Note: the PDK is modified. The flow below ran on ASAP7 with modified .lib files, in which the cells' delays, pin capacitances and power were randomly rescaled. The results are therefore not those of the original ASAP7. The other PDK files (.lef, .gds, wire RC) are unchanged.

### src/rtl/lcd_timing_pkg.sv
// Shared timing constants and colour values for the 800x480 RGB565 panel.
// Renderers import the same colours for their backgrounds.
package lcd_timing_pkg;

  localparam int LCD_H_SYNC   = 1;
  localparam int LCD_H_BP     = 182;
  localparam int LCD_H_ACTIVE = 800;
  localparam int LCD_H_FP     = 210;
  localparam int LCD_V_SYNC   = 5;
  localparam int LCD_V_BP     = 0;
  localparam int LCD_V_ACTIVE = 480;
  localparam int LCD_V_FP     = 45;
  localparam int LCD_PIPE_LAT = 1;

  // 16-bit {R[4:0], G[5:0], B[4:0]}
  localparam logic [15:0] COLOR_WHITE   = 16'hFFFF;
  localparam logic [15:0] COLOR_BLACK   = 16'h0000;
  localparam logic [15:0] COLOR_RED     = 16'hF800;
  localparam logic [15:0] COLOR_YELLOW  = 16'hFFE0;
  localparam logic [15:0] COLOR_CYAN    = 16'h07FF;
  localparam logic [15:0] COLOR_GREEN   = 16'h07E0;
  localparam logic [15:0] COLOR_MAGENTA = 16'hF81F;
  localparam logic [15:0] COLOR_BLUE    = 16'h001F;

  typedef enum logic [1:0] {PH_SYNC, PH_BP, PH_ACTIVE, PH_FP} phase_t;

  // Decode a counter value into its phase; zero-length phases never match.
  function automatic phase_t phase_of(input logic [15:0] cnt, input int sync_len,
                                      input int bp_len, input int act_len);
    int c;
    c = int'(cnt);
    if (c < sync_len)                       return PH_SYNC;
    else if (c < sync_len + bp_len)         return PH_BP;
    else if (c < sync_len + bp_len + act_len) return PH_ACTIVE;
    else                                    return PH_FP;
  endfunction

  // Colour-bar order, left to right.
  function automatic logic [15:0] bar_color(input logic [2:0] idx);
    case (idx)
      3'd0:    return COLOR_WHITE;
      3'd1:    return COLOR_YELLOW;
      3'd2:    return COLOR_CYAN;
      3'd3:    return COLOR_GREEN;
      3'd4:    return COLOR_MAGENTA;
      3'd5:    return COLOR_RED;
      3'd6:    return COLOR_BLUE;
      default: return COLOR_BLACK;
    endcase
  endfunction

endpackage

### src/rtl/lcd_timing_gen_sync_delay_line.sv
// sync_delay_line: WIDTH x DEPTH shift register, async reset to RESET_VAL.
// DEPTH=0 degenerates to a plain wire.
module sync_delay_line #(
  parameter int               WIDTH     = 1,
  parameter int               DEPTH     = 1,
  parameter logic [WIDTH-1:0] RESET_VAL = '0
) (
  input  logic             clk,
  input  logic             rst_n,
  input  logic [WIDTH-1:0] d,
  output logic [WIDTH-1:0] q
);

  generate
    if (DEPTH == 0) begin : g_wire
      assign q = d;
    end else begin : g_shift
      logic [WIDTH-1:0] stage [DEPTH];

      // Shift one stage per clock; reset loads every stage with RESET_VAL
      always_ff @(posedge clk or negedge rst_n) begin
        if (!rst_n) begin
          for (int i = 0; i < DEPTH; i++) stage[i] <= RESET_VAL;
        end else begin
          stage[0] <= d;
          for (int i = 1; i < DEPTH; i++) stage[i] <= stage[i-1];
        end
      end

      assign q = stage[DEPTH-1];
    end
  endgenerate

endmodule

### src/rtl/lcd_timing_gen.sv
// lcd_timing_gen: timing master for the RGB565 LCD. Produces renderer
// coordinates, re-aligns the returned colour with DE/HSYNC/VSYNC across the
// renderer latency, and drives the panel pins.
// Optional build macro LCD_TEST_PATTERN_EN: replace rgb_in with 8 colour bars.
module lcd_timing_gen
  import lcd_timing_pkg::*;
#(
  parameter int H_SYNC   = LCD_H_SYNC,
  parameter int H_BP     = LCD_H_BP,
  parameter int H_ACTIVE = LCD_H_ACTIVE,
  parameter int H_FP     = LCD_H_FP,
  parameter int V_SYNC   = LCD_V_SYNC,
  parameter int V_BP     = LCD_V_BP,
  parameter int V_ACTIVE = LCD_V_ACTIVE,
  parameter int V_FP     = LCD_V_FP,
  parameter int PIPE_LAT = LCD_PIPE_LAT
) (
  input  logic        PixelClk,
  input  logic        nRST,
  output logic [15:0] PixelCount,
  output logic [15:0] LineCount,
  output logic        line_start,
  output logic        frame_start,
  input  logic [4:0]  rgb_in_R,
  input  logic [5:0]  rgb_in_G,
  input  logic [4:0]  rgb_in_B,
  output logic        LCD_DEN,
  output logic        LCD_HSYNC,
  output logic        LCD_VSYNC,
  output logic [4:0]  LCD_R,
  output logic [5:0]  LCD_G,
  output logic [4:0]  LCD_B
);

  localparam int H_TOTAL     = H_SYNC + H_BP + H_ACTIVE + H_FP;
  localparam int V_TOTAL     = V_SYNC + V_BP + V_ACTIVE + V_FP;
  localparam int H_ACT_START = H_SYNC + H_BP;
  localparam int V_ACT_START = V_SYNC + V_BP;

  // run is low until the first edge after reset so that edge holds hcnt=0.
  logic        run;
  logic [15:0] hcnt, vcnt, hcnt_nxt, vcnt_nxt;
  phase_t      h_ph, v_ph;
  logic        de_raw, hs_raw, vs_raw;
  logic [2:0]  ctrl_del;
  logic [15:0] pix;

  // Next counter values and the phases they fall in
  always_comb begin
    hcnt_nxt = hcnt;
    vcnt_nxt = vcnt;
    if (run) begin
      if (hcnt == 16'(H_TOTAL - 1)) begin
        hcnt_nxt = '0;
        vcnt_nxt = (vcnt == 16'(V_TOTAL - 1)) ? '0 : vcnt + 16'd1;
      end else begin
        hcnt_nxt = hcnt + 16'd1;
      end
    end
    h_ph = phase_of(hcnt_nxt, H_SYNC, H_BP, H_ACTIVE);
    v_ph = phase_of(vcnt_nxt, V_SYNC, V_BP, V_ACTIVE);
  end

  // Counters plus coordinate/raw-sync registers, all in the same cycle
  always_ff @(posedge PixelClk or negedge nRST) begin
    if (!nRST) begin
      run         <= 1'b0;
      hcnt        <= '0;
      vcnt        <= '0;
      PixelCount  <= 16'(H_ACTIVE);
      LineCount   <= 16'(V_ACTIVE);
      de_raw      <= 1'b0;
      hs_raw      <= 1'b0;
      vs_raw      <= 1'b0;
      line_start  <= 1'b0;
      frame_start <= 1'b0;
    end else begin
      run         <= 1'b1;
      hcnt        <= hcnt_nxt;
      vcnt        <= vcnt_nxt;
      PixelCount  <= (h_ph == PH_ACTIVE) ? hcnt_nxt - 16'(H_ACT_START) : 16'(H_ACTIVE);
      LineCount   <= (v_ph == PH_ACTIVE) ? vcnt_nxt - 16'(V_ACT_START) : 16'(V_ACTIVE);
      de_raw      <= (h_ph == PH_ACTIVE) && (v_ph == PH_ACTIVE);
      hs_raw      <= (h_ph == PH_SYNC);
      vs_raw      <= (v_ph == PH_SYNC);
      line_start  <= (h_ph == PH_ACTIVE) && (v_ph == PH_ACTIVE) &&
                     (hcnt_nxt == 16'(H_ACT_START));
      frame_start <= (h_ph == PH_ACTIVE) && (v_ph == PH_ACTIVE) &&
                     (hcnt_nxt == 16'(H_ACT_START)) && (vcnt_nxt == 16'(V_ACT_START));
    end
  end

  // Control bits are kept active-high in the delay so a cleared line is idle.
  sync_delay_line #(.WIDTH(3), .DEPTH(PIPE_LAT), .RESET_VAL(3'b000)) u_ctrl_delay (
    .clk   (PixelClk),
    .rst_n (nRST),
    .d     ({de_raw, hs_raw, vs_raw}),
    .q     (ctrl_del)
  );

`ifdef LCD_TEST_PATTERN_EN
  localparam int BAR_W = (H_ACTIVE / 8 > 0) ? H_ACTIVE / 8 : 1;
  logic [2:0]  bar_idx;
  logic [15:0] bar_raw, bar_del;

  // Bar colour from the current coordinate; blanking maps to black
  always_comb begin
    bar_idx = 3'd7;
    if (PixelCount < 16'(H_ACTIVE)) bar_idx = 3'(PixelCount / 16'(BAR_W));
    bar_raw = bar_color(bar_idx);
  end

  sync_delay_line #(.WIDTH(16), .DEPTH(PIPE_LAT), .RESET_VAL(16'h0000)) u_bar_delay (
    .clk   (PixelClk),
    .rst_n (nRST),
    .d     (bar_raw),
    .q     (bar_del)
  );

  assign pix = bar_del;
`else
  assign pix = {rgb_in_R, rgb_in_G, rgb_in_B};
`endif

  // Panel output register: syncs are active-low, colour forced black outside DE
  always_ff @(posedge PixelClk or negedge nRST) begin
    if (!nRST) begin
      LCD_DEN   <= 1'b0;
      LCD_HSYNC <= 1'b1;
      LCD_VSYNC <= 1'b1;
      LCD_R     <= '0;
      LCD_G     <= '0;
      LCD_B     <= '0;
    end else begin
      LCD_DEN   <= ctrl_del[2];
      LCD_HSYNC <= ~ctrl_del[1];
      LCD_VSYNC <= ~ctrl_del[0];
      if (ctrl_del[2]) {LCD_R, LCD_G, LCD_B} <= pix;
      else             {LCD_R, LCD_G, LCD_B} <= 16'h0000;
    end
  end

endmodule

### config.mk
export PLATFORM = asap7
export DESIGN_NAME = lcd_timing_gen
export DESIGN_NICKNAME = d
export VERILOG_FILES = /design/src/rtl/lcd_timing_pkg.sv /design/src/rtl/lcd_timing_gen_sync_delay_line.sv /design/src/rtl/lcd_timing_gen.sv
export SDC_FILE = /design/constraint.sdc
export NUM_CORES = 1
export LEC_CHECK = 0
export ABC_CLOCK_PERIOD_IN_PS = 250
export BC_NLDM_LIB_FILES = /design/modified/asap7sc7p5t_AO_RVT_FF_nldm_211120.lib /design/modified/asap7sc7p5t_INVBUF_RVT_FF_nldm_220122.lib /design/modified/asap7sc7p5t_OA_RVT_FF_nldm_211120.lib /design/modified/asap7sc7p5t_SIMPLE_RVT_FF_nldm_211120.lib /design/modified/asap7sc7p5t_SEQ_RVT_FF_nldm_220123.lib
export BUFFER_PORTS_ARGS = -buffer_cell BUFx4_ASAP7_75t_R
export CAP_MARGIN = 20
export CORE_AREA = 1 1 13.2 13.4
export CORNER = BC
export DETAILED_ROUTE_END_ITERATION = 10
export DIE_AREA = 0 0 14.2 14.4
export GPL_ROUTABILITY_DRIVEN = 0
export RECOVER_POWER = 50
export SYNTH_ARGS = -nofsm -noshare
export SYNTH_HDL_FRONTEND = slang
export SYNTH_SLANG_ARGS = --single-unit
### constraint.sdc
# times in ps, capacitances in fF
create_clock -name PixelClk -period 250 [get_ports PixelClk]
set_clock_uncertainty 15 [all_clocks]
set_input_delay 12.5 -clock PixelClk [delete_from_list [all_inputs] [get_ports PixelClk]]
set_output_delay 12.5 -clock PixelClk [all_outputs]
set_load 1 [all_outputs]
### asap7_excerpts/config.mk
# From asap7/config.mk (excerpt)
# A value set with ?= is a default, which the design's own settings replace.
export DONT_USE_CELLS          = *x1p*_ASAP7* *xp*_ASAP7*
export DONT_USE_CELLS          += SDF* ICG*
export PLACE_DENSITY ?= 0.60
export MIN_ROUTING_LAYER       ?= M2
export MIN_CLK_ROUTING_LAYER   ?= M4
export MAX_ROUTING_LAYER       ?= M7
### asap7_excerpts/tech.lef
# From asap7/lef/asap7_tech_1x_201209.lef (excerpt)
LAYER M2
  TYPE ROUTING ;
  DIRECTION HORIZONTAL ;
  WIDTH 0.018 ;
  PITCH 0.045 0.036 ;
END M2
LAYER M3
  TYPE ROUTING ;
  DIRECTION VERTICAL ;
  PITCH 0.036 ;
  WIDTH 0.018 ;
END M3
LAYER M4
  TYPE ROUTING ;
  DIRECTION HORIZONTAL ;
  PITCH 0.048 ;
  WIDTH 0.024 ;
END M4
LAYER M5
  TYPE ROUTING ;
  DIRECTION VERTICAL ;
  PITCH 0.048 ;
  WIDTH 0.024 ;
END M5
LAYER M6
  TYPE ROUTING ;
  DIRECTION HORIZONTAL ;
  PITCH 0.064 ;
  WIDTH 0.032 ;
END M6
LAYER M7
  TYPE ROUTING ;
  DIRECTION VERTICAL ;
  PITCH 0.064 ;
  WIDTH 0.032 ;
  TYPE ROUTING ;
  DIRECTION VERTICAL ;
END M7
# From asap7/lef/asap7sc7p5t_28_R_1x_220121a.lef (excerpt)
SITE asap7sc7p5t
  CLASS CORE ;
  SIZE 0.054 BY 0.270 ;
END asap7sc7p5t
### asap7_excerpts/setRC.tcl
# From asap7/setRC.tcl (excerpt)
# kohm/um and fF/um, for estimates until the routed wires are extracted.
set_layer_rc -layer M2 -resistance 4.62311E-02 -capacitance 1.84542E-01
set_layer_rc -layer M3 -resistance 3.63251E-02 -capacitance 1.53955E-01
set_layer_rc -layer M4 -resistance 2.03083E-02 -capacitance 1.89434E-01
set_layer_rc -layer M5 -resistance 1.93005E-02 -capacitance 1.71593E-01
set_layer_rc -layer M6 -resistance 1.18619E-02 -capacitance 1.76146E-01
set_layer_rc -layer M7 -resistance 1.25311E-02 -capacitance 1.47030E-01
set_wire_rc -signal -resistance 3.23151E-02 -capacitance 1.73323E-01
set_wire_rc -clock -resistance 5.13971E-02 -capacitance 1.44549E-01
### asap7_excerpts/modified/cells.lib
/* modified .lib: these are not the original PDK's values */
/* An excerpt, not the whole library; the values are the modified ones that the flow read. Cells:
   for some kinds of gate, the type with the most total area after synthesis (run 1). It also covers
   part of the worst setup path after layout (run 1). Delay tables are given for some arcs of that
   path, cut to the rows and columns near its slews and loads. Further tables are examples, with
   their first few index points only. Units and nominal conditions, the same in each file, are given
   once. Other cells, attributes and tables are omitted. */
/* /design/modified/asap7sc7p5t_AO_RVT_FF_nldm_211120.lib (modified) */
library (asap7sc7p5t_AO_RVT_FF_nldm_211120) {
  delay_model : table_lookup;
  capacitive_load_unit (1,ff);
  leakage_power_unit : "1pW";
  time_unit : "1ps";
  voltage_unit : "1V";
  input_threshold_pct_fall : 50;
  input_threshold_pct_rise : 50;
  nom_voltage : 0.77;
  output_threshold_pct_fall : 50;
  output_threshold_pct_rise : 50;
  slew_lower_threshold_pct_fall : 10;
  slew_lower_threshold_pct_rise : 10;
  slew_upper_threshold_pct_fall : 90;
  slew_upper_threshold_pct_rise : 90;
  lu_table_template (delay_template_7x7_x1) {
    variable_1 : input_net_transition;
    variable_2 : total_output_net_capacitance;
  }
  cell (AO31x2_ASAP7_75t_R) {
    area : 0.23328;
    leakage_power () {
      value : 150.237;
    }
    pin (Y) {
      direction : output;
      function : "(A1 * A2 * A3) + (B)";
      timing () {
        related_pin : "A1";
        timing_sense : positive_unate;
        timing_type : combinational;
        cell_rise (delay_template_7x7_x1) {
          index_1 ("5, 10");
          index_2 ("1.44, 2.88");
          values ( \
            "13.3671, 15.5881", \
            "14.5824, 16.8038" \
          );
        }
      }
    }
    pin (A1) {
      direction : input;
      capacitance : 1.13768;
      rise_capacitance : 1.12262;
      fall_capacitance : 1.13768;
    }
    pin (A2) {
      direction : input;
      capacitance : 1.06506;
      rise_capacitance : 1.06506;
      fall_capacitance : 1.06355;
    }
    pin (A3) {
      direction : input;
      capacitance : 1.05579;
      rise_capacitance : 1.05579;
      fall_capacitance : 1.05435;
    }
    pin (B) {
      direction : input;
      capacitance : 0.916293;
      rise_capacitance : 0.916293;
      fall_capacitance : 0.915667;
    }
  }
}
/* /design/modified/asap7sc7p5t_INVBUF_RVT_FF_nldm_220122.lib (modified) */
library (asap7sc7p5t_INVBUF_RVT_FF_nldm_211120) {
  lu_table_template (delay_template_7x7_x1) {
    variable_1 : input_net_transition;
    variable_2 : total_output_net_capacitance;
  }
  power_lut_template (power_template_7x7_x1) {
    variable_1 : input_transition_time;
    variable_2 : total_output_net_capacitance;
  }
  cell (BUFx2_ASAP7_75t_R) {
    area : 0.0729;
    leakage_power () {
      value : 103.505;
    }
    pin (Y) {
      direction : output;
      function : "A";
      timing () {
        related_pin : "A";
        timing_sense : positive_unate;
        timing_type : combinational;
        cell_rise (delay_template_7x7_x1) {
          index_1 ("5, 10, 20");
          index_2 ("1.44, 2.88");
          values ( \
            "12.9613, 15.2973", \
            "14.5188, 16.8487", \
            "17.2788, 19.5942" \
          );
        }
      }
    }
    pin (A) {
      direction : input;
      capacitance : 0.502027;
      rise_capacitance : 0.502027;
      fall_capacitance : 0.501734;
    }
  }
  cell (INVx1_ASAP7_75t_R) {
    area : 0.04374;
    leakage_power () {
      value : 34.8993;
    }
    pin (Y) {
      direction : output;
      function : "!A";
      timing () {
        related_pin : "A";
        timing_sense : negative_unate;
        timing_type : combinational;
        cell_rise (delay_template_7x7_x1) {
          index_1 ("5, 10, 20");
          index_2 ("0.72, 1.44, 2.88");
          values ( \
            "4.94214, 6.82132, 10.5011", \
            "6.34855, 8.42151, 12.0847", \
            "8.33889, 11.0924, 15.4313" \
          );
        }
      }
      internal_power () {
        related_pin : "A";
        rise_power (power_template_7x7_x1) {
          index_1 ("5, 10, 20");
          index_2 ("0.72, 1.44, 2.88");
          values ( \
            "0.132697, 0.136666, 0.139922", \
            "0.127764, 0.130153, 0.13257", \
            "0.129487, 0.130421, 0.131199" \
          );
        }
      }
    }
    pin (A) {
      direction : input;
      capacitance : 0.540136;
      rise_capacitance : 0.540106;
      fall_capacitance : 0.540136;
    }
  }
}
/* /design/modified/asap7sc7p5t_OA_RVT_FF_nldm_211120.lib (modified) */
library (asap7sc7p5t_OA_RVT_FF_nldm_211120) {
  lu_table_template (delay_template_7x7_x1) {
    variable_1 : input_net_transition;
    variable_2 : total_output_net_capacitance;
  }
  cell (OA211x2_ASAP7_75t_R) {
    area : 0.11664;
    pin (Y) {
      direction : output;
      function : "(A1 * B * C) + (A2 * B * C)";
      timing () {
        related_pin : "A2";
        timing_sense : positive_unate;
        timing_type : combinational;
        cell_rise (delay_template_7x7_x1) {
          index_1 ("5, 10, 20, 40");
          index_2 ("1.44, 2.88, 5.76");
          values ( \
            "12.8595, 14.835, 18.077", \
            "13.6768, 15.6221, 18.8718", \
            "15.6028, 17.535, 20.7618", \
            "18.4361, 20.417, 23.7036" \
          );
        }
      }
    }
    pin (A1) {
      direction : input;
      capacitance : 0.551989;
      rise_capacitance : 0.547372;
      fall_capacitance : 0.551989;
    }
    pin (A2) {
      direction : input;
      capacitance : 0.581827;
      rise_capacitance : 0.581468;
      fall_capacitance : 0.581827;
    }
    pin (B) {
      direction : input;
      capacitance : 0.445757;
      rise_capacitance : 0.445757;
      fall_capacitance : 0.438897;
    }
    pin (C) {
      direction : input;
      capacitance : 0.456206;
      rise_capacitance : 0.456206;
      fall_capacitance : 0.447925;
    }
  }
  cell (OA21x2_ASAP7_75t_R) {
    area : 0.10206;
    leakage_power () {
      value : 190.613;
    }
    pin (Y) {
      direction : output;
      function : "(A1 * B) + (A2 * B)";
      timing () {
        related_pin : "A2";
        timing_sense : positive_unate;
        timing_type : combinational;
        cell_rise (delay_template_7x7_x1) {
          index_1 ("5, 10, 20");
          index_2 ("1.44, 2.88");
          values ( \
            "10.3457, 12.0725", \
            "11.283, 13.0095", \
            "13.1368, 14.8588" \
          );
        }
      }
    }
    pin (A1) {
      direction : input;
      capacitance : 0.630724;
      rise_capacitance : 0.622322;
      fall_capacitance : 0.630724;
    }
    pin (A2) {
      direction : input;
      capacitance : 0.66146;
      rise_capacitance : 0.66146;
      fall_capacitance : 0.661389;
    }
    pin (B) {
      direction : input;
      capacitance : 0.649047;
      rise_capacitance : 0.649047;
      fall_capacitance : 0.641837;
    }
  }
}
/* /design/modified/asap7sc7p5t_SIMPLE_RVT_FF_nldm_211120.lib (modified) */
library (asap7sc7p5t_SIMPLE_RVT_FF_nldm_250407) {
  lu_table_template (delay_template_7x7) {
    variable_1 : input_net_transition;
    variable_2 : total_output_net_capacitance;
  }
  power_lut_template (power_template_7x7) {
    variable_1 : input_transition_time;
    variable_2 : total_output_net_capacitance;
  }
  cell (AND2x2_ASAP7_75t_R) {
    area : 0.08748;
    cell_leakage_power : 108.754;
    leakage_power () {
      value : 108.754;
    }
    pin (Y) {
      direction : output;
      function : "(A * B)";
    }
    pin (A) {
      direction : input;
      capacitance : 0.497664;
      rise_capacitance : 0.497664;
      fall_capacitance : 0.487728;
    }
    pin (B) {
      direction : input;
      capacitance : 0.50777;
      rise_capacitance : 0.507002;
      fall_capacitance : 0.50777;
    }
  }
  cell (AND4x1_ASAP7_75t_R) {
    area : 0.10206;
    pin (Y) {
      direction : output;
      function : "(A * B * C * D)";
      timing () {
        related_pin : "C";
        timing_sense : positive_unate;
        timing_type : combinational;
        cell_rise (delay_template_7x7) {
          index_1 ("5, 10, 20");
          index_2 ("1.44, 2.88");
          values ( \
            "18.0854, 21.7179", \
            "18.651, 22.2761", \
            "19.7229, 23.3453" \
          );
        }
      }
    }
    pin (A) {
      direction : input;
      capacitance : 0.578679;
      rise_capacitance : 0.577621;
      fall_capacitance : 0.578679;
    }
    pin (B) {
      direction : input;
      capacitance : 0.540196;
      rise_capacitance : 0.540196;
      fall_capacitance : 0.530918;
    }
    pin (C) {
      direction : input;
      capacitance : 0.538658;
      rise_capacitance : 0.538658;
      fall_capacitance : 0.528556;
    }
    pin (D) {
      direction : input;
      capacitance : 0.554449;
      rise_capacitance : 0.554449;
      fall_capacitance : 0.543706;
    }
  }
  cell (AND4x2_ASAP7_75t_R) {
    area : 0.11664;
    pin (Y) {
      direction : output;
      function : "(A * B * C * D)";
      timing () {
        related_pin : "D";
        timing_sense : positive_unate;
        timing_type : combinational;
        cell_rise (delay_template_7x7) {
          index_1 ("5, 10, 20");
          index_2 ("5.76, 11.52, 23.04");
          values ( \
            "26.1683, 32.9018, 44.942", \
            "26.6352, 33.3693, 45.4221", \
            "27.4166, 34.1513, 46.1926" \
          );
        }
      }
    }
    pin (A) {
      direction : input;
      capacitance : 0.578026;
      rise_capacitance : 0.577076;
      fall_capacitance : 0.578026;
    }
    pin (B) {
      direction : input;
      capacitance : 0.540005;
      rise_capacitance : 0.540005;
      fall_capacitance : 0.53039;
    }
    pin (C) {
      direction : input;
      capacitance : 0.538003;
      rise_capacitance : 0.538003;
      fall_capacitance : 0.528077;
    }
    pin (D) {
      direction : input;
      capacitance : 0.553606;
      rise_capacitance : 0.553606;
      fall_capacitance : 0.542846;
    }
  }
  cell (AND5x2_ASAP7_75t_R) {
    area : 0.2916;
    pin (Y) {
      direction : output;
      function : "(A * B * C * D * E)";
      timing () {
        related_pin : "D";
        timing_sense : positive_unate;
        timing_type : combinational;
        cell_rise (delay_template_7x7) {
          index_1 ("10, 20");
          index_2 ("5.76, 11.52");
          values ( \
            "27.5404, 34.3437", \
            "28.7339, 35.5394" \
          );
        }
      }
    }
    pin (A) {
      direction : input;
      capacitance : 0.956234;
      rise_capacitance : 0.953286;
      fall_capacitance : 0.956234;
    }
    pin (B) {
      direction : input;
      capacitance : 0.913968;
      rise_capacitance : 0.913968;
      fall_capacitance : 0.886679;
    }
    pin (C) {
      direction : input;
      capacitance : 0.941943;
      rise_capacitance : 0.941943;
      fall_capacitance : 0.914417;
    }
    pin (D) {
      direction : input;
      capacitance : 0.912639;
      rise_capacitance : 0.912639;
      fall_capacitance : 0.88198;
    }
    pin (E) {
      direction : input;
      capacitance : 0.902326;
      rise_capacitance : 0.902326;
      fall_capacitance : 0.871633;
    }
  }
  cell (NAND2x1_ASAP7_75t_R) {
    area : 0.08748;
    cell_leakage_power : 77.4042;
    leakage_power () {
      value : 77.4042;
    }
    pin (Y) {
      direction : output;
      function : "(!A) + (!B)";
      timing () {
        related_pin : "A";
        timing_sense : negative_unate;
        timing_type : combinational;
        cell_rise (delay_template_7x7) {
          index_1 ("5, 10");
          index_2 ("0.72, 1.44");
          values ( \
            "4.88561, 6.14704", \
            "5.91821, 7.18717" \
          );
        }
      }
    }
    pin (A) {
      direction : input;
      capacitance : 0.960292;
      rise_capacitance : 0.960292;
      fall_capacitance : 0.930326;
    }
    pin (B) {
      direction : input;
      capacitance : 0.961689;
      rise_capacitance : 0.960257;
      fall_capacitance : 0.961689;
    }
  }
  cell (NOR2x1_ASAP7_75t_R) {
    area : 0.08748;
    cell_leakage_power : 43.1205;
    leakage_power () {
      value : 43.1205;
    }
    pin (Y) {
      direction : output;
      function : "(!A * !B)";
      timing () {
        related_pin : "A";
        timing_sense : negative_unate;
        timing_type : combinational;
        cell_rise (delay_template_7x7) {
          index_1 ("5, 10, 20");
          index_2 ("0.72, 1.44, 2.88");
          values ( \
            "5.14832, 6.5817, 9.3852", \
            "6.07307, 7.5522, 10.3697", \
            "7.26445, 9.02797, 12.1587" \
          );
        }
      }
    }
    pin (A) {
      direction : input;
      capacitance : 1.10033;
      rise_capacitance : 1.06328;
      fall_capacitance : 1.10033;
    }
    pin (B) {
      direction : input;
      capacitance : 1.11523;
      rise_capacitance : 1.11523;
      fall_capacitance : 1.11325;
    }
  }
  cell (OR3x1_ASAP7_75t_R) {
    area : 0.08748;
    cell_leakage_power : 67.7102;
    leakage_power () {
      value : 67.7102;
    }
    pin (Y) {
      direction : output;
      function : "(A) + (B) + (C)";
      timing () {
        related_pin : "A";
        timing_sense : positive_unate;
        timing_type : combinational;
        cell_rise (delay_template_7x7) {
          index_1 ("5, 10");
          index_2 ("0.72, 1.44, 2.88");
          values ( \
            "5.5919, 6.75702, 8.94085", \
            "6.37963, 7.54622, 9.73426" \
          );
        }
      }
    }
    pin (A) {
      direction : input;
      capacitance : 0.490271;
      rise_capacitance : 0.490271;
      fall_capacitance : 0.48935;
    }
    pin (B) {
      direction : input;
      capacitance : 0.45989;
      rise_capacitance : 0.451095;
      fall_capacitance : 0.45989;
    }
    pin (C) {
      direction : input;
      capacitance : 0.484701;
      rise_capacitance : 0.474872;
      fall_capacitance : 0.484701;
    }
  }
  cell (TIEHIx1_ASAP7_75t_R) {
    area : 0.04374;
    cell_leakage_power : 1.22808;
    leakage_power () {
      value : 1.22808;
    }
    pin (H) {
      direction : output;
      function : "1";
    }
  }
  cell (XNOR2x2_ASAP7_75t_R) {
    area : 0.16038;
    cell_leakage_power : 233.091;
    leakage_power () {
      value : 233.091;
    }
    pin (Y) {
      direction : output;
      function : "(A * B) + (!A * !B)";
      timing () {
        related_pin : "A";
        timing_sense : non_unate;
        timing_type : combinational;
        cell_rise (delay_template_7x7) {
          index_1 ("5, 10");
          index_2 ("1.44, 2.88, 5.76");
          values ( \
            "18.4544, 20.4724, 24.0954", \
            "19.4827, 21.5055, 25.1249" \
          );
        }
      }
      internal_power () {
        related_pin : "B";
        rise_power (power_template_7x7) {
          index_1 ("5, 10, 20");
          index_2 ("1.44, 2.88, 5.76");
          values ( \
            "1.61439, 1.63986, 1.66149", \
            "1.59897, 1.62292, 1.64586", \
            "1.58962, 1.61405, 1.63721" \
          );
        }
      }
    }
    pin (A) {
      direction : input;
      capacitance : 0.757568;
      rise_capacitance : 0.753081;
      fall_capacitance : 0.757568;
    }
    pin (B) {
      direction : input;
      capacitance : 0.710038;
      rise_capacitance : 0.710038;
      fall_capacitance : 0.642752;
    }
  }
}
/* /design/modified/asap7sc7p5t_SEQ_RVT_FF_nldm_220123.lib (modified) */
library (asap7sc7p5t_SEQ_RVT_FF_nldm_220123) {
  lu_table_template (delay_template_7x7) {
    variable_1 : input_net_transition;
    variable_2 : total_output_net_capacitance;
  }
  power_lut_template (passive_power_template_7x1) {
    variable_1 : input_transition_time;
  }
  cell (DFFASRHQNx1_ASAP7_75t_R) {
    area : 0.37908;
    leakage_power () {
      value : 371.808;
    }
    pin (QN) {
      direction : output;
      function : "IQN";
      timing () {
        related_pin : "CLK";
        timing_sense : non_unate;
        timing_type : rising_edge;
        cell_rise (delay_template_7x7) {
          index_1 ("5, 10, 20");
          index_2 ("5.76, 11.52, 23.04");
          values ( \
            "48.1457, 62.3039, 88.7778", \
            "49.4581, 63.6481, 90.0652", \
            "51.7893, 65.974, 92.3915" \
          );
        }
      }
    }
    pin (CLK) {
      direction : input;
      capacitance : 0.4629;
      rise_capacitance : 0.4629;
      fall_capacitance : 0.462721;
      internal_power () {
        when : "(!D * !RESETN * !SETN * !QN)";
        rise_power (passive_power_template_7x1) {
          index_1 ("5, 10, 20");
          values ( \
            "0.505095, 0.497787, 0.490708" \
          );
        }
      }
    }
    pin (D) {
      direction : input;
      capacitance : 0.573555;
      rise_capacitance : 0.573555;
      fall_capacitance : 0.57087;
    }
    pin (RESETN) {
      direction : input;
      capacitance : 0.738676;
      rise_capacitance : 0.738676;
      fall_capacitance : 0.736279;
    }
    pin (SETN) {
      direction : input;
      capacitance : 1.0713;
      rise_capacitance : 1.06914;
      fall_capacitance : 1.0713;
    }
    ff (IQN,IQNN) {
      clear : "!SETN";
      clocked_on : "CLK";
      next_state : "!D";
      preset : "!RESETN";
    }
  }
}
# results with the modified .lib
# Word level (Yosys, flattened, before mapping)
# Index checks and enable logic that the tools add are counted.
[totals] register_bits=92 in_bits=18 output_inout_bits=53 wordCells=54
[classes] addsub=4 magnitude_cmp=5 n_eq_ne=6 muxes=15 bitwise=2 n_reduce_logical=5
[op_table] operator="16-bit 2-to-1 mux" n=7
[op_table] operator="16-bit by 1-bit adder with 16-bit output (second input constant)" n=2
[op_table] operator="16-bit by 10-bit == test with 1-bit output (second input constant)" n=1
[op_table] operator="16-bit by 11-bit == test with 1-bit output (second input constant)" n=1
[op_table] operator="16-bit by 3-bit == test with 1-bit output (second input constant)" n=1
[op_table] operator="16-bit by 8-bit == test with 1-bit output (second input constant)" n=1
[op_table] operator="16-bit by 1-bit < comparator with 1-bit output (second input constant)" n=1
[op_table] operator="16-bit by 10-bit < comparator with 1-bit output (second input constant)" n=1
[op_table] operator="16-bit by 3-bit < comparator with 1-bit output (second input constant)" n=1
[op_table] operator="16-bit by 8-bit < comparator with 1-bit output (second input constant)" n=1
[op_table] operator="16-bit by 9-bit < comparator with 1-bit output (second input constant)" n=1
[op_table] operator="16-bit by 3-bit subtractor with 16-bit output (second input constant)" n=1
[op_table] operator="16-bit by 8-bit subtractor with 16-bit output (second input constant)" n=1
[op_table] operator="5-bit 2-to-1 mux" n=2
[op_table] operator="2-bit 2-to-1 mux" n=3
[op_table] operator="6-bit 2-to-1 mux" n=1
[op_table] operator="2-bit == test (second input constant)" n=2
[op_table] operator="2-bit logical NOT" n=2
[op_table] operator="1-bit logical AND" n=3
[op_table] operator="1-bit 2-to-1 mux" n=2
[op_table] operator="1-bit inverter" n=2

# Longest topological paths before layout
# Gate-level depths: netlist (run 1).
[logic_depth] ltp_word=11 depth_mapped=12 mapped_depth_nobuf=9

# By module
# A second synthesis (run 1) with hierarchy kept.
[hier_totals] hier_cells=437 area_unflattened_um2=63.948
[modules_own_cells] module="lcd_timing_gen" instances=1 cells_per_inst=430 area_per_inst_um2=62.548 seq_area_each_um2=28.810
[modules_own_cells] module="sync_delay_line" instances=1 cells_per_inst=7 area_per_inst_um2=1.400 seq_area_each_um2=1.137

# Least setup slack after synthesis (run 1)
# Ideal clock, no wire load.
[synth_timing] kind="register to register" from="reg hcnt[9]" to="reg frame_start" setup_ps=12.7 arrival_ps=201.2 required_time_ps=222.3 path_slack_ps=21.2 stages_incl_launch_ff=9 cell_sequence="DFFASRHQNx1 AND4x1 AND5x2 AND5x1 XNOR2x2 AO211x2 NOR3x1 AND5x1 AND5x2"
[synth_lines] element="from (decl)" line="lcd_timing_gen.sv:42" rtl="logic [15:0] hcnt, vcnt, hcnt_nxt, vcnt_nxt;"
[synth_lines] element="from (signal assigned)" line="lcd_timing_gen.sv:79" rtl="hcnt <= hcnt_nxt;"
[synth_lines] element="16-bit by 11-bit == test with 1-bit output *" line="lcd_timing_gen.sv:53" rtl="if (hcnt == 16'(H_TOTAL - 1)) begin"
[synth_lines] element="16-bit 2-to-1 mux *" line="lcd_timing_gen.sv:53"
[synth_lines] element="16-bit 2-to-1 mux *" line="lcd_timing_gen.sv:52" rtl="if (run) begin"
[synth_lines] element="net vcnt_nxt[11]" line="lcd_timing_gen.sv:42"
[synth_lines] element="16-bit by 9-bit < comparator with 1-bit output" line="lcd_timing_pkg.sv:34" rtl="else if (c < sync_len + bp_len + act_len) return PH_ACTIVE;"
[synth_lines] element="1-bit 2-to-1 mux" line="lcd_timing_pkg.sv:34"
[synth_lines] element="2-bit 2-to-1 mux" line="lcd_timing_pkg.sv:32" rtl="if (c < sync_len) return PH_SYNC;"
[synth_lines] element="2-bit == test" line="lcd_timing_gen.sv:88" rtl="frame_start <= (h_ph == PH_ACTIVE) && (v_ph == PH_ACTIVE) &&"
[synth_lines] element="1-bit logical AND (2 in series)" line="lcd_timing_gen.sv:88"
[synth_lines] element="1-bit logical AND *" line="lcd_timing_gen.sv:89" rtl="(hcnt_nxt == 16'(H_ACT_START)) && (vcnt_nxt == 16'(V_ACT_START));"
[synth_lines] element="to (signal assigned)" line="lcd_timing_gen.sv:88"
[synth_lines] element="to (decl)" line="lcd_timing_gen.sv:23" rtl="output logic frame_start,"
# Mark *: on every way through the listed nets, which the timed path passes. The rest lies on a longest branch.

# Worst setup path after layout (run 1)
[layout_timing] from="reg hcnt[1]" to="reg frame_start"
[layout_via] elab_chain_len=11
[layout_rtl] element="16-bit by 1-bit adder with 16-bit output or 16-bit by 11-bit == test with 1-bit output (tied branches)" line="lcd_timing_gen.sv:57, lcd_timing_gen.sv:53"
[layout_rtl] element="16-bit 2-to-1 mux" line="lcd_timing_gen.sv:53"
[layout_rtl] element="16-bit 2-to-1 mux" line="lcd_timing_gen.sv:52"
[layout_rtl] element="16-bit by 10-bit < comparator with 1-bit output" line="lcd_timing_pkg.sv:34"
[layout_rtl] element="1-bit 2-to-1 mux" line="lcd_timing_pkg.sv:34"
[layout_rtl] element="2-bit 2-to-1 mux" line="lcd_timing_pkg.sv:33" rtl="else if (c < sync_len + bp_len) return PH_BP;"
[layout_rtl] element="2-bit 2-to-1 mux" line="lcd_timing_pkg.sv:32"
[layout_rtl] element="2-bit == test" line="lcd_timing_gen.sv:88"
[layout_rtl] element="1-bit logical AND (2 in series)" line="lcd_timing_gen.sv:88"
[layout_rtl] element="1-bit logical AND *" line="lcd_timing_gen.sv:89"
# Mark *: on every way between the ends. The rest lies on a longest branch, timed or not.

# The excerpt's cells in the synthesized netlist (run 1)
[synth_cells_by_type] cell_type="DFFASRHQNx1" n=79 total_area_um2=29.947
[synth_cells_by_type] cell_type="XNOR2x2" n=23 total_area_um2=3.689
[synth_cells_by_type] cell_type="INVx1" n=84 total_area_um2=3.674
[synth_cells_by_type] cell_type="AND2x2" n=31 total_area_um2=2.712
[synth_cells_by_type] cell_type="OR3x1" n=16 total_area_um2=1.400
[synth_cells_by_type] cell_type="NOR2x1" n=15 total_area_um2=1.312
[synth_cells_by_type] cell_type="BUFx2" n=17 total_area_um2=1.239
[synth_cells_by_type] cell_type="AND4x1" n=12 total_area_um2=1.225
[synth_cells_by_type] cell_type="NAND2x1" n=14 total_area_um2=1.225
[synth_cells_by_type] cell_type="OA21x2" n=12 total_area_um2=1.225
[synth_cells_by_type] cell_type="AND5x2" n=3 total_area_um2=0.875
[synth_cells_by_type] cell_type="AO31x2" n=2 total_area_um2=0.467
[synth_cells_by_type] cell_type="OA211x2" n=3 total_area_um2=0.350
[synth_cells_by_type] cell_type="AND4x2" n=2 total_area_um2=0.233
[synth_cells_by_type] cell_type="TIEHIx1" n=1 total_area_um2=0.044
[synth_cells_by_type] cell_type="types not in the excerpt (25)" n=99 total_area_um2=11.606
[synth_cells_by_type] cell_type="all cells" n=413 total_area_um2=61.221

# Worst setup path after layout (run 1), arc by arc
# Loads are pin plus wire capacitance. Wire resistance can move a delay away from a plain table lookup.
[layout_path_start] kind="register to register" launch_clk_at_ps=47.1
[layout_arcs] cell_type="DFFASRHQNx1" arc="CLK -> QN" edges="rise -> rise" input_wire_delay_ps=0.0 in_slew_ps=18.7 load_cap_fF=6.75 cell_delay_ps=53.6
[layout_arcs] cell_type="AND3x1" arc="B -> Y" edges="rise -> rise" input_wire_delay_ps=0.6 in_slew_ps=43.7 load_cap_fF=2.84 cell_delay_ps=22.2
[layout_arcs] cell_type="AND5x1" arc="E -> Y" edges="rise -> rise" input_wire_delay_ps=0.4 in_slew_ps=16.8 load_cap_fF=1.24 cell_delay_ps=24.1
[layout_arcs] cell_type="AND4x2" arc="D -> Y" edges="rise -> rise" input_wire_delay_ps=0.1 in_slew_ps=11.6 load_cap_fF=6.01 cell_delay_ps=26.9
[layout_arcs] cell_type="OA211x2" arc="A2 -> Y" edges="rise -> rise" input_wire_delay_ps=0.3 in_slew_ps=19.8 load_cap_fF=0.73 cell_delay_ps=14.6
[layout_arcs] cell_type="OA21x2" arc="A2 -> Y" edges="rise -> rise" input_wire_delay_ps=0.1 in_slew_ps=5.4 load_cap_fF=1.48 cell_delay_ps=10.4
[layout_arcs] cell_type="AND4x1" arc="C -> Y" edges="rise -> rise" input_wire_delay_ps=0.2 in_slew_ps=6.1 load_cap_fF=1.56 cell_delay_ps=18.4
[layout_arcs] cell_type="AND4x1" arc="B -> Y" edges="rise -> rise" input_wire_delay_ps=0.2 in_slew_ps=11.8 load_cap_fF=2.39 cell_delay_ps=20.6
[layout_arcs] cell_type="AND5x2" arc="D -> Y" edges="rise -> rise" input_wire_delay_ps=0.4 in_slew_ps=15.6 load_cap_fF=0.68 cell_delay_ps=22.2
[layout_capture] arrival_ps=262.2 required_time_ps=270.6 path_slack_ps=8.4

# results with the modified .lib
==> out/qor.json, run 1 <==
{
  "run_status": {
    "status": "completed"
  },
  "pwr": {
    "p_int_w": 0.0009983,
    "power.total_w": 0.001329,
    "power.sequential.fraction_pct": 39.9,
    "total_leakage_power_nw": 58.78,
    "clock_power_share_pct": 36.9,
    "vdd_ir_drop_max_uv": 6900,
    "power_density_mw_per_mm2": 16660,
    "comb_power_share_pct": 23.2,
    "netSwitchingFraction_pct": 24.89,
    "power.net_switching_w": 0.0003308
  },
  "die": {
    "area_of_the_die_um2": 204.5,
    "row_count": 45,
    "floorplan.die.width_um": 14.20,
    "ioPinCount": 71,
    "chipHeight_um": 14.40,
    "start_util_pct": 41.47,
    "placeableCoreArea_um2": 147.6
  },
  "drt": {
    "wl_m4_um": 106,
    "m3RoutedLength_um": 582,
    "final_antenna_net_count": 0,
    "drt_drc_violations_left": 0,
    "detailedRoute.firstIterationViolations": 79,
    "wirelength_um": 1192,
    "detailroute.via_count": 4235,
    "wl_m2_um": 465,
    "drt_first_pass_iters": 4,
    "detail_route.vias_per_cell": 5.890,
    "avgRoutedWirePerCell_um": 1.658
  },
  "cells_and_area": {
    "drive_above_1_share_pct": 40.38,
    "antennaDiodeCount": 0,
    "area.growth.synth_to_final_pct": 30.34,
    "layout_commonest_cell": "INVx1",
    "mostFrequentLayoutCells": "INVx1, TIEHIx1, DFFASRHQNx1, BUFx2, BUFx4",
    "final_cells": 719,
    "final_stage_net_count": 642
  },
  "placement": {
    "detailedPlacementHpwl_um": 855.1,
    "portBuffers": 57,
    "place_ws_ps": 12.42,
    "placed_cells": 635
  },
  "synth": {
    "number_of_unique_standard_cell_types_used_by_synthesis": 40,
    "synth_flop_cell": "DFFASRHQNx1",
    "ys_seq_elements": 79,
    "synth-seq-area-share_pct": 48.92,
    "synth.cell_area_um2": 61.22,
    "share_of_flip_flops_with_an_asynchronous_set_or_reset_after_synthesis_pct": 100.0,
    "synth_warnings": 1,
    "postSynthAreaPerCell_um2": 0.1482,
    "synthCells": 413
  },
  "global_route": {
    "number_of_global_route_vias_before_repair": 3986,
    "pin_count_of_the_biggest_net_entering_global_routing": 51,
    "grt_remaining_overflow": 0,
    "grt_first_pass_wirelength_um": 1927,
    "groute.usage.overall_pct": 7.379
  },
  "sta": {
    "max_slew_violation_total_from_the_final_report": 0,
    "timing.hold.ws_ps": 6.924,
    "finalSetupViolCount": 0,
    "fin_crit_sh_pct": 96.65,
    "setup_repair_after_global_routing_missed_its_margin": "false",
    "timing.final.crit_period_ps": 241.6,
    "final.setup.worst_slack_ps": 8.383,
    "max-slew-margin-rel_pct": 39.33,
    "timing.setup.tns_ps": 0,
    "final_hold_vio_count": 0,
    "maxClockFrequency_ghz": 4.139,
    "worst_max_slew_pin_slew_ps": 194.1
  },
  "worst_setup_path": {
    "timing.setup.critical_path_class": "reg -> reg",
    "critical_path_fanout_max": 8,
    "reg2reg_slack_ps": 8,
    "critical_path.startpoint_type": "flop",
    "cp_data_required_time_ps": 271,
    "cp-end-kind": "flop",
    "worstPathArrival_ps": 262
  },
  "cts": {
    "clkLatencyLatePin_ps": 47,
    "cts-buffers-inserted": 9,
    "clkSinkCount": 79,
    "cts_repair_resize_count": 0,
    "cts_tree": "built",
    "post-cts-setup-buffers": 0,
    "cts_root_buffer": "BUFx4",
    "cts_max_level": 3,
    "clk_pin_slew_worst_setup_hold_paths_ps": 19,
    "cts_buffer_depth": 2,
    "cts_hold_repair.buffers": 68
  },
  "job": {
    "max_cap_viol_count": 0
  },
  "hold_path": {
    "timing.hold.worst.class": "reg -> reg"
  }
}
[metal layers]
layer / share of wire (%) / track usage [%] / up-vias
M5: 3.1 / 2.823 / 0
M1: - / - / 1642
M2: 39 / 16.80 / 2332
M3: 49 / 14.44 / 221
M7: 0 / 0 / -
M6: 0 / 0 / 0
M4: 8.9 / 2.196 / 40
[power by group through the flow]
stage / Sequential [W] / Clock (W) / Combinational (W)
floorplan: 0.000530 / 0 / 0.000271
global placement: 0.000543 / 0 / 0.000285
detailed placement: 0.000544 / 0 / 0.000287
CTS: 0.000530 / 0.000497 / 0.000307
global route: 0.000532 / 0.000511 / 0.000324
finish: 0.000530 / 0.000491 / 0.000308
[worst paths after layout]
| kind | start | endpoint | depth (start not counted) |
|---|---|---|---|
| max in group asynchronous | nRST | PixelCount[4]$_DFF_PN0_ | 5 |
| hold / removal | u_ctrl_delay.q[1]$_DFF_PN0_ | LCD_HSYNC$_DFF_PN1_ | 0 |
| setup / recovery | hcnt[1]$_DFF_PN0_ | frame_start$_DFF_PN0_ | 8 |
| hold reg to reg | u_ctrl_delay.q[1]$_DFF_PN0_ | LCD_HSYNC$_DFF_PN1_ | 0 |
| setup reg to reg | hcnt[1]$_DFF_PN0_ | frame_start$_DFF_PN0_ | 8 |
| min in group asynchronous | nRST | vcnt[3]$_DFF_PN0_ | 4 |
[logic make-up (layout without fill, tap and decap cells)]
family	count (synthesis)	count (layout)	synth area share [%]
AND/OR/NAND/NOR	157	157	26.43
AO/OA/AOI/OAI	33	33	6.478
XOR/XNOR	32	32	8.407
other	2	93	0.1429
buffers and inverters	110	235	9.621
flip-flops	79	79	48.92
[sequential cells by signal, summed over array words and instances, names as in the netlist]
| register | flops |
|---|---|
| hcnt | 16 |
| LineCount | 9 |
| PixelCount | 10 |
| hs_raw | 1 |
| de_raw | 1 |
| frame_start | 1 |
| run | 1 |
| LCD_G | 6 |
| u_ctrl_delay.q | 3 |
| vs_raw | 1 |
| line_start | 1 |
| LCD_B | 5 |
| LCD_HSYNC | 1 |
| LCD_VSYNC | 1 |
| vcnt | 16 |
| LCD_R | 5 |
| LCD_DEN | 1 |
[synth_stat cells, drive strengths merged (8+ instances only)]
cell type / instances / share of area, %
INV: 85 / 6.1
XNOR2: 24 / 6.3
XOR2: 8 / 2.1
NOR2: 15 / 2.1
AND2: 37 / 5.9
NAND2: 14 / 2.0
AND4: 14 / 2.4
OA21: 12 / 2.0
OR4: 9 / 1.5
AND3: 18 / 2.6
OR3: 20 / 3.0
AND5: 10 / 2.8
DFFASRHQN: 79 / 49
BUF: 25 / 3.5
[area by class of cell]
type | instances | area (um^2)
Inverter | 85 | 3.747
Clock buffer | 14 | 2.420
Tap cell | 90 | 2.624
Timing Repair Buffer | 134 | 11.53
Sequential cell | 79 | 29.95
Multi-Input combinational cell | 222 | 25.30
Tie cell | 93 | 4.068
Fill cell | 736 | 67.83
Clock inverter | 2 | 0.1604
[critical path, stage by stage (launching register included)]
cell	delay [ps]
DFFASRHQNx1	54
AND3x1	22
AND5x1	24
AND4x2	27
OA211x2	15
OA21x2	10
AND4x1	18
AND4x1	21
AND5x2	22
[per-stage QoR]
stage          utilization [%]  cell area [um^2]
6_report                 54.05             79.80
5_1_grt                  54.05             79.80
3_5_place_dp             48.97             72.29
4_1_cts                  54.07             79.83
2_1_floorplan                -             65.20
3_3_place_gp             48.97             72.29
(Power assumes the default switching activity.)
==> run 2: changes to the inputs <==
ABC_AREA = 1   (was not set)
CORE_AREA = 1 1 14.5 14.7   (was 1 1 13.2 13.4)
DIE_AREA = 0 0 15.5 15.7   (was 0 0 14.2 14.4)
# results with the modified .lib
==> run 2 against run 1 <==
Synthesized cell count grew 39%. Design area increased by 15%. Sequential share of layout area decreased by 5.0 points. Critical path type unchanged.
==> out/qor.json, run 2 <==
{
  "worst_setup_path": {
    "timing.setup.critical_path_class": "reg -> reg",
    "critical_path_fanout_max": {"value": 10, "change": "+2"},
    "cp-end-kind": "flop",
    "critPathLaunch": "hcnt[5]$_DFF_PN0_",
    "reg2reg_slack": {"value": 21, "unit": "ps", "change": "+13 ps"},
    "worstPathArrival": {"value": 251, "unit": "ps", "change": "-11 ps"},
    "timing.reg2reg.worst_path_depth": {"value": 14, "change": "+6"},
    "cp_data_required_time": {"value": 273, "unit": "ps", "change": "+2 ps"},
    "critical_path.startpoint_type": "flop",
    "worst_r2r_endpoint": "PixelCount[1]$_DFF_PN0_",
    "rr_startpoint": "hcnt[5]$_DFF_PN0_"
  },
  "sta": {
    "worst_max_slew_pin_slew": {"value": 165.8, "unit": "ps", "change": "-28.34 ps"},
    "fin_crit_sh": {"value": 91.46, "unit": "%", "change": "-5.2 points"},
    "final_hold_vio_count": {"value": 0, "change": "unchanged"},
    "maxClockFrequency": {"value": 4.373, "unit": "GHz", "change": "+5.7%"},
    "max-slew-margin-rel": {"value": 48.19, "unit": "%", "change": "+8.9 points"},
    "timing.setup.tns": {"value": 0, "unit": "ps", "change": "unchanged"},
    "finalSetupViolCount": {"value": 0, "change": "unchanged"},
    "timing.final.crit_period": {"value": 228.7, "unit": "ps", "change": "-12.95 ps"},
    "setup_repair_after_global_routing_missed_its_margin": "false",
    "max_slew_violation_total_from_the_final_report": {"value": 0, "change": "unchanged"}
  },
  "die": {
    "ioPinCount": {"value": 71, "change": "unchanged"},
    "area_of_the_die": {"value": 243.4, "unit": "um^2", "change": "+19%"},
    "chipHeight": {"value": 15.70, "unit": "um", "change": "+9.0%"},
    "start_util": {"value": 41.08, "unit": "%", "change": "-0.39 points"},
    "floorplan.die.width": {"value": 15.50, "unit": "um", "change": "+9.2%"},
    "placeableCoreArea": {"value": 181.5, "unit": "um^2", "change": "+23%"},
    "row_count": {"value": 50, "change": "+11%"}
  },
  "cells_and_area": {
    "antennaDiodeCount": {"value": 0, "change": "unchanged"},
    "mostFrequentLayoutCells": "NAND2x1, INVx1, TIEHIx1, DFFASRHQNx1, BUFx2",
    "fill_cells": {"value": 1004, "change": "+36%"},
    "area.sequential": {"value": 29.95, "unit": "um^2", "change": "unchanged"},
    "area.growth.synth_to_final_pct": 23.46,
    "fin_util": {"value": 50.72, "unit": "%", "change": "-3.3 points"},
    "layout_commonest_cell": "NAND2x1",
    "largestRegisters": "hcnt (16), vcnt (16), PixelCount (10)",
    "multi_input_comb_area": {"value": 35.28, "unit": "um^2", "change": "+39%"},
    "drive_above_1_share": {"value": 29.21, "unit": "%", "change": "-11 points"},
    "final_stage_net_count": {"value": 790, "change": "+23%"}
  },
  "hold_path": {
    "timing.hold.worst.class": "reg -> reg",
    "timing.hold.worst.start": "u_ctrl_delay.q[1]$_DFF_PN0_",
    "hold_end": "LCD_HSYNC$_DFF_PN1_",
    "holdPathStages": {"value": 0, "change": "unchanged"}
  },
  "synth": {
    "ys_seq_elements": {"value": 79, "change": "unchanged"},
    "synth.area.top_cells": "DFFASRHQNx1, NAND2x1, NOR2x1, INVx1, OR4x1",
    "synth.top_cell.area_share": {"value": 40.16, "unit": "%", "change": "-8.8 points"},
    "synth.cell_area": {"value": 74.58, "unit": "um^2", "change": "+22%"},
    "postSynthAreaPerCell": {"value": 0.1295, "unit": "um^2", "change": "-13%"},
    "synth-seq-area-share": {"value": 40.16, "unit": "%", "change": "-8.8 points"},
    "synth_warnings": {"value": 1, "change": "unchanged"},
    "post-synth-top-count-cell": "NAND2x1",
    "share_of_flip_flops_with_an_asynchronous_set_or_reset_after_synthesis": {"value": 100.0, "unit": "%", "change": "unchanged"},
    "yosys-top-cells-count": "NAND2x1, INVx1, DFFASRHQNx1",
    "number_of_unique_standard_cell_types_used_by_synthesis": {"value": 35, "change": "-13%"},
    "yosys.area.top_type": "DFFASRHQNx1",
    "synthCells": {"value": 576, "change": "+39%"},
    "synth_flop_cell": "DFFASRHQNx1"
  },
  "cts": {
    "clkSinkCount": {"value": 79, "change": "unchanged"},
    "cts_root_buffer": "BUFx4",
    "clk_pin_slew_worst_setup_hold_paths": {"value": 20, "unit": "ps", "change": "+2 ps"},
    "post-cts-setup-buffers": {"value": 0, "change": "unchanged"},
    "cts_buffer_depth": {"value": 2, "change": "unchanged"},
    "cts_max_level": {"value": 3, "change": "unchanged"},
    "cts_tree": "built",
    "clkLatencyLatePin": {"value": 48, "unit": "ps", "change": "about the same"},
    "cts-buffers-inserted": {"value": 9, "change": "unchanged"}
  },
  "pwr": {
    "total_leakage_power": {"value": 62.67, "unit": "nW", "change": "+6.6%"},
    "power_density": {"value": 16140, "unit": "mW/mm^2", "change": "-3.1%"},
    "vdd_ir_drop_max": {"value": 5785, "unit": "uV", "change": "-16%"}
  },
  "drt": {
    "drt_drc_violations_left": {"value": 0, "change": "unchanged"},
    "detailroute.via_count": {"value": 5044, "change": "+19%"},
    "detail_route.vias_per_cell": {"value": 5.751, "change": "-2.4%"},
    "detailedRoute.firstIterationViolations": {"value": 44, "change": "-44%"},
    "drt_first_pass_iters": {"value": 3, "change": "-1"},
    "avgRoutedWirePerCell": {"value": 1.629, "unit": "um", "change": "-1.7%"},
    "wirelength": {"value": 1429, "unit": "um", "change": "+20%"},
    "final_antenna_net_count": {"value": 0, "change": "unchanged"}
  },
  "placement": {
    "detailedPlacementHpwl": {"value": 1087, "unit": "um", "change": "+27%"},
    "portBuffers": {"value": 57, "change": "unchanged"}
  },
  "global_route": {
    "pin_count_of_the_biggest_net_entering_global_routing": {"value": 49, "change": "-3.9%"},
    "number_of_global_route_vias_before_repair": {"value": 4869, "change": "+22%"},
    "grt_first_pass_wirelength": {"value": 2346, "unit": "um", "change": "+22%"},
    "grt_remaining_overflow": {"value": 0, "change": "unchanged"},
    "groute.usage.overall": {"value": 7.449, "unit": "%", "change": "+0.070 points"}
  },
  "job": {
    "max_cap_viol_count": {"value": 0, "change": "unchanged"}
  },
  "run_status": {
    "status": "completed"
  }
}
-- run 2: where the power goes --
group,total [W],leakage [nW],switching [W],internal (W)
sequential,0.000569,16.2,0.0000642,0.000505
clock,0.000498,2.86,0.000179,0.000319
combinational,0.000419,43.7,0.000244,0.000174
total,0.00149,62.7,0.000487,0.000998
-- run 2: cells by family after synthesis --
family / Yosys count / share of synthesized area [%]
other: 2 / 0.1173
AOI/OAI and AO/OA: 35 / 5.122
xor gates and xnor gates: 13 / 2.796
DFF: 79 / 40.16
and+or+nand+nor: 294 / 39.39
buffers and inverters: 153 / 12.41
-- run 2: per-layer routing --
layer | routed length (um) | global-route usage (%) | part of all wire, % | up-vias
M1 | - | - | - | 2020
M2 | 579 | 16.78 | 41 | 2780
M3 | 714 | 15.45 | 50 | 202
M4 | 99 | 2.261 | 6.9 | 42
M5 | 36 | 1.672 | 2.5 | 0
M6 | 0 | 0 | 0 | 0
M7 | 0 | 0 | 0 | -
-- run 2: timing repair --
item / CTS / global route
gates resized for setup: 0 / 0
hold endpoints to repair: 64 / 0
hold buffers: 68 / 0
-- run 2: critical path, stage by stage, from the launching register on --
cell	delay (ps)
DFFASRHQNx1	56
INVx4	12
NAND2x1	7
NOR2x1	11
NAND3x2	16
OR2x2	12
NAND2x1	8
OAI21x1	7
NAND2x1	8
NAND2x1	7
NAND2x1	8
NAND2x1	9
NAND2x2	8
INVx2	13
AND3x1	15
-- run 2: per-stage QoR --
step | worst slack, ps | hold WS [ps] | instances | instance area (um^2) | total power (W)
after global placement | 25.14 | 6.566 | 793 | 84.11 | 0.0009785
after floorplan | 35.91 | -24.68 | 667 | 78.56 | 0.0009833
final | 21.34 | 4.154 | 877 | 92.07 | 0.001486
after CTS | 21.25 | 5.006 | 877 | 92.15 | 0.001493
after detailed placement | 24.94 | 7.311 | 793 | 84.11 | 0.0009804
after global routing | 11.58 | 5.491 | 877 | 92.07 | 0.001534
-- run 2: worst max-delay path by stage --
stage	to	slack (ps)
global route	PixelCount[1]$_DFF_PN0_	12
finish	PixelCount[1]$_DFF_PN0_	21
global placement	PixelCount[2]$_DFF_PN0_	25
CTS	PixelCount[1]$_DFF_PN0_	21
detailed placement	PixelCount[1]$_DFF_PN0_	25
floorplan	LineCount[1]$_DFF_PN0_	36
-- run 2: cell type report --
type                    count  area share, %
clock buffers              12          2.423
multi-input cells         342          38.32
repair buffers            129          12.13
inverters                 118          6.097
flip-flops and latches     79          32.53
tie cells                  93          4.418
clock inverters             4         0.9184
well taps                 100          3.167
==> run 3: changes to the inputs <==
PLACE_DENSITY = 0.62   (was not set)
# results with the modified .lib
==> run 3 against run 2 <==
Global-route usage about the same. Sequential cell count unchanged. Hold slack improved by 2.4 ps. Sequential power about the same. First-iteration DRC count increased to 3.1 times the previous value. Clock power about the same. Maximum frequency decreased by 0.50%. Largest cell class unchanged.
==> out/qor.json, run 3 (same netlist as run 2, synthesis figures left out) <==
{
  "drt": {
    "avgRoutedWirePerCell": {"value": 1.608, "unit": "um", "change": "-1.3%"},
    "detailroute.via_count": {"value": 4944, "change": "-2.0%"},
    "wl_m4": {"value": 92, "unit": "um", "change": "-7.1%"},
    "detailedRoute.firstIterationViolations": {"value": 137, "change": "+210%"},
    "detail_route.vias_per_cell": {"value": 5.631, "change": "-2.1%"},
    "drt_first_pass_iters": {"value": 4, "change": "+1"},
    "wirelength": {"value": 1412, "unit": "um", "change": "-1.2%"},
    "m3RoutedLength": {"value": 700, "unit": "um", "change": "-2.0%"},
    "wl_m2": {"value": 586, "unit": "um", "change": "+1.2%"},
    "final_antenna_net_count": {"value": 0, "change": "unchanged"},
    "drt_drc_violations_left": {"value": 0, "change": "unchanged"}
  },
  "worst_setup_path": {
    "cell_type_group_with_the_largest_total_delay_on_the_critical_path": "simple AND/OR/NAND/NOR gates",
    "cp_data_required_time": {"value": 272, "unit": "ps", "change": "about the same"},
    "critical_path.startpoint_type": "flop",
    "cp-end-kind": "flop",
    "critPathMaxStageDelay": {"value": 47, "unit": "ps", "change": "-8 ps"},
    "worstPathArrival": {"value": 252, "unit": "ps", "change": "about the same"},
    "timing.critical_path.buf_inv": {"value": 2, "change": "unchanged"},
    "ordered_list_of_cells_on_the_worst_path": "INVx1, NAND2x1, NOR2x1, NAND3x2, OR2x2, NAND2x1, OAI21x1, NAND2x1, NAND2x1, NAND2x1, NAND2x1, NAND2x2, INVx2, AND3x1",
    "timing.setup.critical_path_class": "reg -> reg",
    "slowest_stage": "DFFASRHQNx1",
    "critical_path_fanout_max": {"value": 10, "change": "unchanged"},
    "worst_r2r_endpoint": "PixelCount[7]$_DFF_PN0_",
    "reg2reg_slack": {"value": 20, "unit": "ps", "change": "about the same"},
    "rr_startpoint": "hcnt[10]$_DFF_PN0_",
    "worst_path_most_repeated_cell": "NAND2x1",
    "timing.reg2reg.worst_path_depth": {"value": 14, "change": "unchanged"}
  },
  "cts": {
    "clkSinkCount": {"value": 79, "change": "unchanged"},
    "post-cts-setup-buffers": {"value": 0, "change": "unchanged"},
    "cts_max_level": {"value": 3, "change": "unchanged"},
    "cts-buffers-inserted": {"value": 9, "change": "unchanged"},
    "cts_root_buffer": "BUFx4",
    "cts_repair_resize_count": {"value": 0, "change": "unchanged"},
    "cts_buffer_depth": {"value": 2, "change": "unchanged"},
    "clk_pin_slew_worst_setup_hold_paths": {"value": 20, "unit": "ps", "change": "about the same"},
    "cts_tree": "built",
    "clkLatencyLatePin": {"value": 49, "unit": "ps", "change": "about the same"}
  },
  "pwr": {
    "comb_power_share": {"value": 28.3, "unit": "%", "change": "about the same"},
    "vdd_ir_drop_max": {"value": 7544, "unit": "uV", "change": "+30%"},
    "netSwitchingFraction": {"value": 32.80, "unit": "%", "change": "about the same"},
    "total_leakage_power": {"value": 62.72, "unit": "nW", "change": "about the same"},
    "p_int": {"value": 0.0009978, "unit": "W", "change": "about the same"},
    "clock_power_share": {"value": 33.4, "unit": "%", "change": "about the same"},
    "power_density": {"value": 16120, "unit": "mW/mm^2", "change": "-0.12%"},
    "power.sequential.fraction": {"value": 38.3, "unit": "%", "change": "about the same"},
    "power.total": {"value": 0.001485, "unit": "W", "change": "about the same"},
    "power.net_switching": {"value": 0.0004870, "unit": "W", "change": "about the same"}
  },
  "cells_and_area": {
    "mostFrequentLayoutCells": "NAND2x1, INVx1, TIEHIx1, DFFASRHQNx1, BUFx2",
    "drive_above_1_share": {"value": 29.31, "unit": "%", "change": "+0.091 points"},
    "largestRegisters": "hcnt (16), vcnt (16), PixelCount (10)",
    "antennaDiodeCount": {"value": 0, "change": "unchanged"},
    "final_stage_net_count": {"value": 791, "change": "+0.13%"},
    "layout_commonest_cell": "NAND2x1",
    "fill_cells": {"value": 923, "change": "-8.1%"},
    "area.growth.synth_to_final": {"value": 23.54, "unit": "%", "change": "about the same"}
  },
  "global_route": {
    "pin_count_of_the_biggest_net_entering_global_routing": {"value": 59, "change": "+20%"},
    "grt_first_pass_wirelength": {"value": 2334, "unit": "um", "change": "-0.51%"},
    "groute.usage.overall": {"value": 7.437, "unit": "%", "change": "-0.012 points"},
    "number_of_global_route_vias_before_repair": {"value": 4844, "change": "-0.51%"},
    "grt_remaining_overflow": {"value": 0, "change": "unchanged"}
  },
  "placement": {
    "place_ws": {"value": 23.97, "unit": "ps", "change": "-0.9688 ps"},
    "portBuffers": {"value": 57, "change": "unchanged"},
    "detailedPlacementHpwl": {"value": 1055, "unit": "um", "change": "-3.0%"}
  },
  "die": {
    "start_util": {"value": 41.08, "unit": "%", "change": "unchanged"},
    "placeableCoreArea": {"value": 181.5, "unit": "um^2", "change": "unchanged"},
    "ioPinCount": {"value": 71, "change": "unchanged"},
    "area_of_the_die": {"value": 243.4, "unit": "um^2", "change": "unchanged"},
    "chipHeight": {"value": 15.70, "unit": "um", "change": "unchanged"},
    "floorplan.die.width": {"value": 15.50, "unit": "um", "change": "unchanged"},
    "row_count": {"value": 50, "change": "unchanged"}
  },
  "job": {
    "max_cap_viol_count": {"value": 0, "change": "unchanged"}
  },
  "sta": {
    "final.setup.worst_slack": {"value": 20.18, "unit": "ps", "change": "-1.153 ps"},
    "setup_repair_after_global_routing_missed_its_margin": "false",
    "timing.hold.ws": {"value": 6.579, "unit": "ps", "change": "+2.425 ps"},
    "finalSetupViolCount": {"value": 0, "change": "unchanged"},
    "timing.setup.tns": {"value": 0, "unit": "ps", "change": "unchanged"},
    "timing.final.crit_period": {"value": 229.8, "unit": "ps", "change": "+1.153 ps"},
    "maxClockFrequency": {"value": 4.351, "unit": "GHz", "change": "-0.50%"},
    "max-slew-margin-rel": {"value": 39.54, "unit": "%", "change": "-8.7 points"},
    "fin_crit_sh": {"value": 91.93, "unit": "%", "change": "+0.46 points"},
    "final_hold_vio_count": {"value": 0, "change": "unchanged"},
    "worst_max_slew_pin_slew": {"value": 193.5, "unit": "ps", "change": "+27.70 ps"},
    "max_slew_violation_total_from_the_final_report": {"value": 0, "change": "unchanged"}
  },
  "run_status": {
    "status": "completed"
  },
  "hold_path": {
    "holdPathStages": {"value": 0, "change": "unchanged"},
    "timing.hold.worst.class": "reg -> reg",
    "hold_end": "LCD_HSYNC$_DFF_PN1_",
    "timing.hold.worst.start": "u_ctrl_delay.q[1]$_DFF_PN0_"
  }
}
==> run 3: changes by cell type in the layout (fill, tap and decap cells not counted) <==
cell / change
BUFx2: +1
CKINVDCx5p33: +1
CKINVDCx6p67: -1
INVx3: -1
INVx4: +1
==> run 3: stage by stage <==
stage / util [%] / cells / area, um^2
6_report: 50.75 / 878 / 92.13
5_1_grt: 50.75 / 878 / 92.13
4_1_cts: 50.76 / 878 / 92.15
3_5_place_dp: 46.31 / 793 / 84.05
3_3_place_gp: 46.31 / 793 / 84.05
2_1_floorplan: - / 667 / 78.56
==> run 3: how the worst max path moves through the flow <==
stage                             from                 endpoint  depth (start not counted)
detailed placement   hcnt[7]$_DFF_PN0_  PixelCount[2]$_DFF_PN0_                         14
CTS                  hcnt[7]$_DFF_PN0_  PixelCount[7]$_DFF_PN0_                         14
global placement     hcnt[5]$_DFF_PN0_  PixelCount[1]$_DFF_PN0_                         14
finish              hcnt[10]$_DFF_PN0_  PixelCount[7]$_DFF_PN0_                         14
floorplan            hcnt[7]$_DFF_PN0_   LineCount[1]$_DFF_PN0_                         16
global route         hcnt[7]$_DFF_PN0_  PixelCount[4]$_DFF_PN0_                         14
==> run 3: power by group through the flow <==
stage,Clock (W),Sequential [W],Combinational [W]
floorplan,0,0.000533,0.000450
global placement,0,0.000583,0.000394
detailed placement,0,0.000583,0.000396
CTS,0.000502,0.000569,0.000419
global route,0.000518,0.000571,0.000442
finish,0.000496,0.000568,0.000420
==> run 3: final cells by class <==
cell class,instances,area [um^2],share of cell area (%)
multi-input combinational,342,35.28,38.30
inverter,118,5.613,6.093
sequential,79,29.95,32.51
timing repair buffer,130,11.24,12.20
clock buffer,12,2.231,2.421
tap,100,2.916,3.165
tie,93,4.068,4.415
clock inverter,4,0.8311,0.9020
==> run 3: what timing repair did <==
item	in CTS	in global routing
hold endpoints to repair	83	0
setup endpoints to repair	0	0
hold buffers	69	0
==> run 3: layer usage <==
metal,GRT usage (%),share of wire [%],vias to the layer above
M1,-,-,2021
M2,17.13,42,2674
M3,15.36,50,207
M4,2.116,6.5,42
M5,1.469,2.3,0
M6,0,0,0
M7,0,0,-
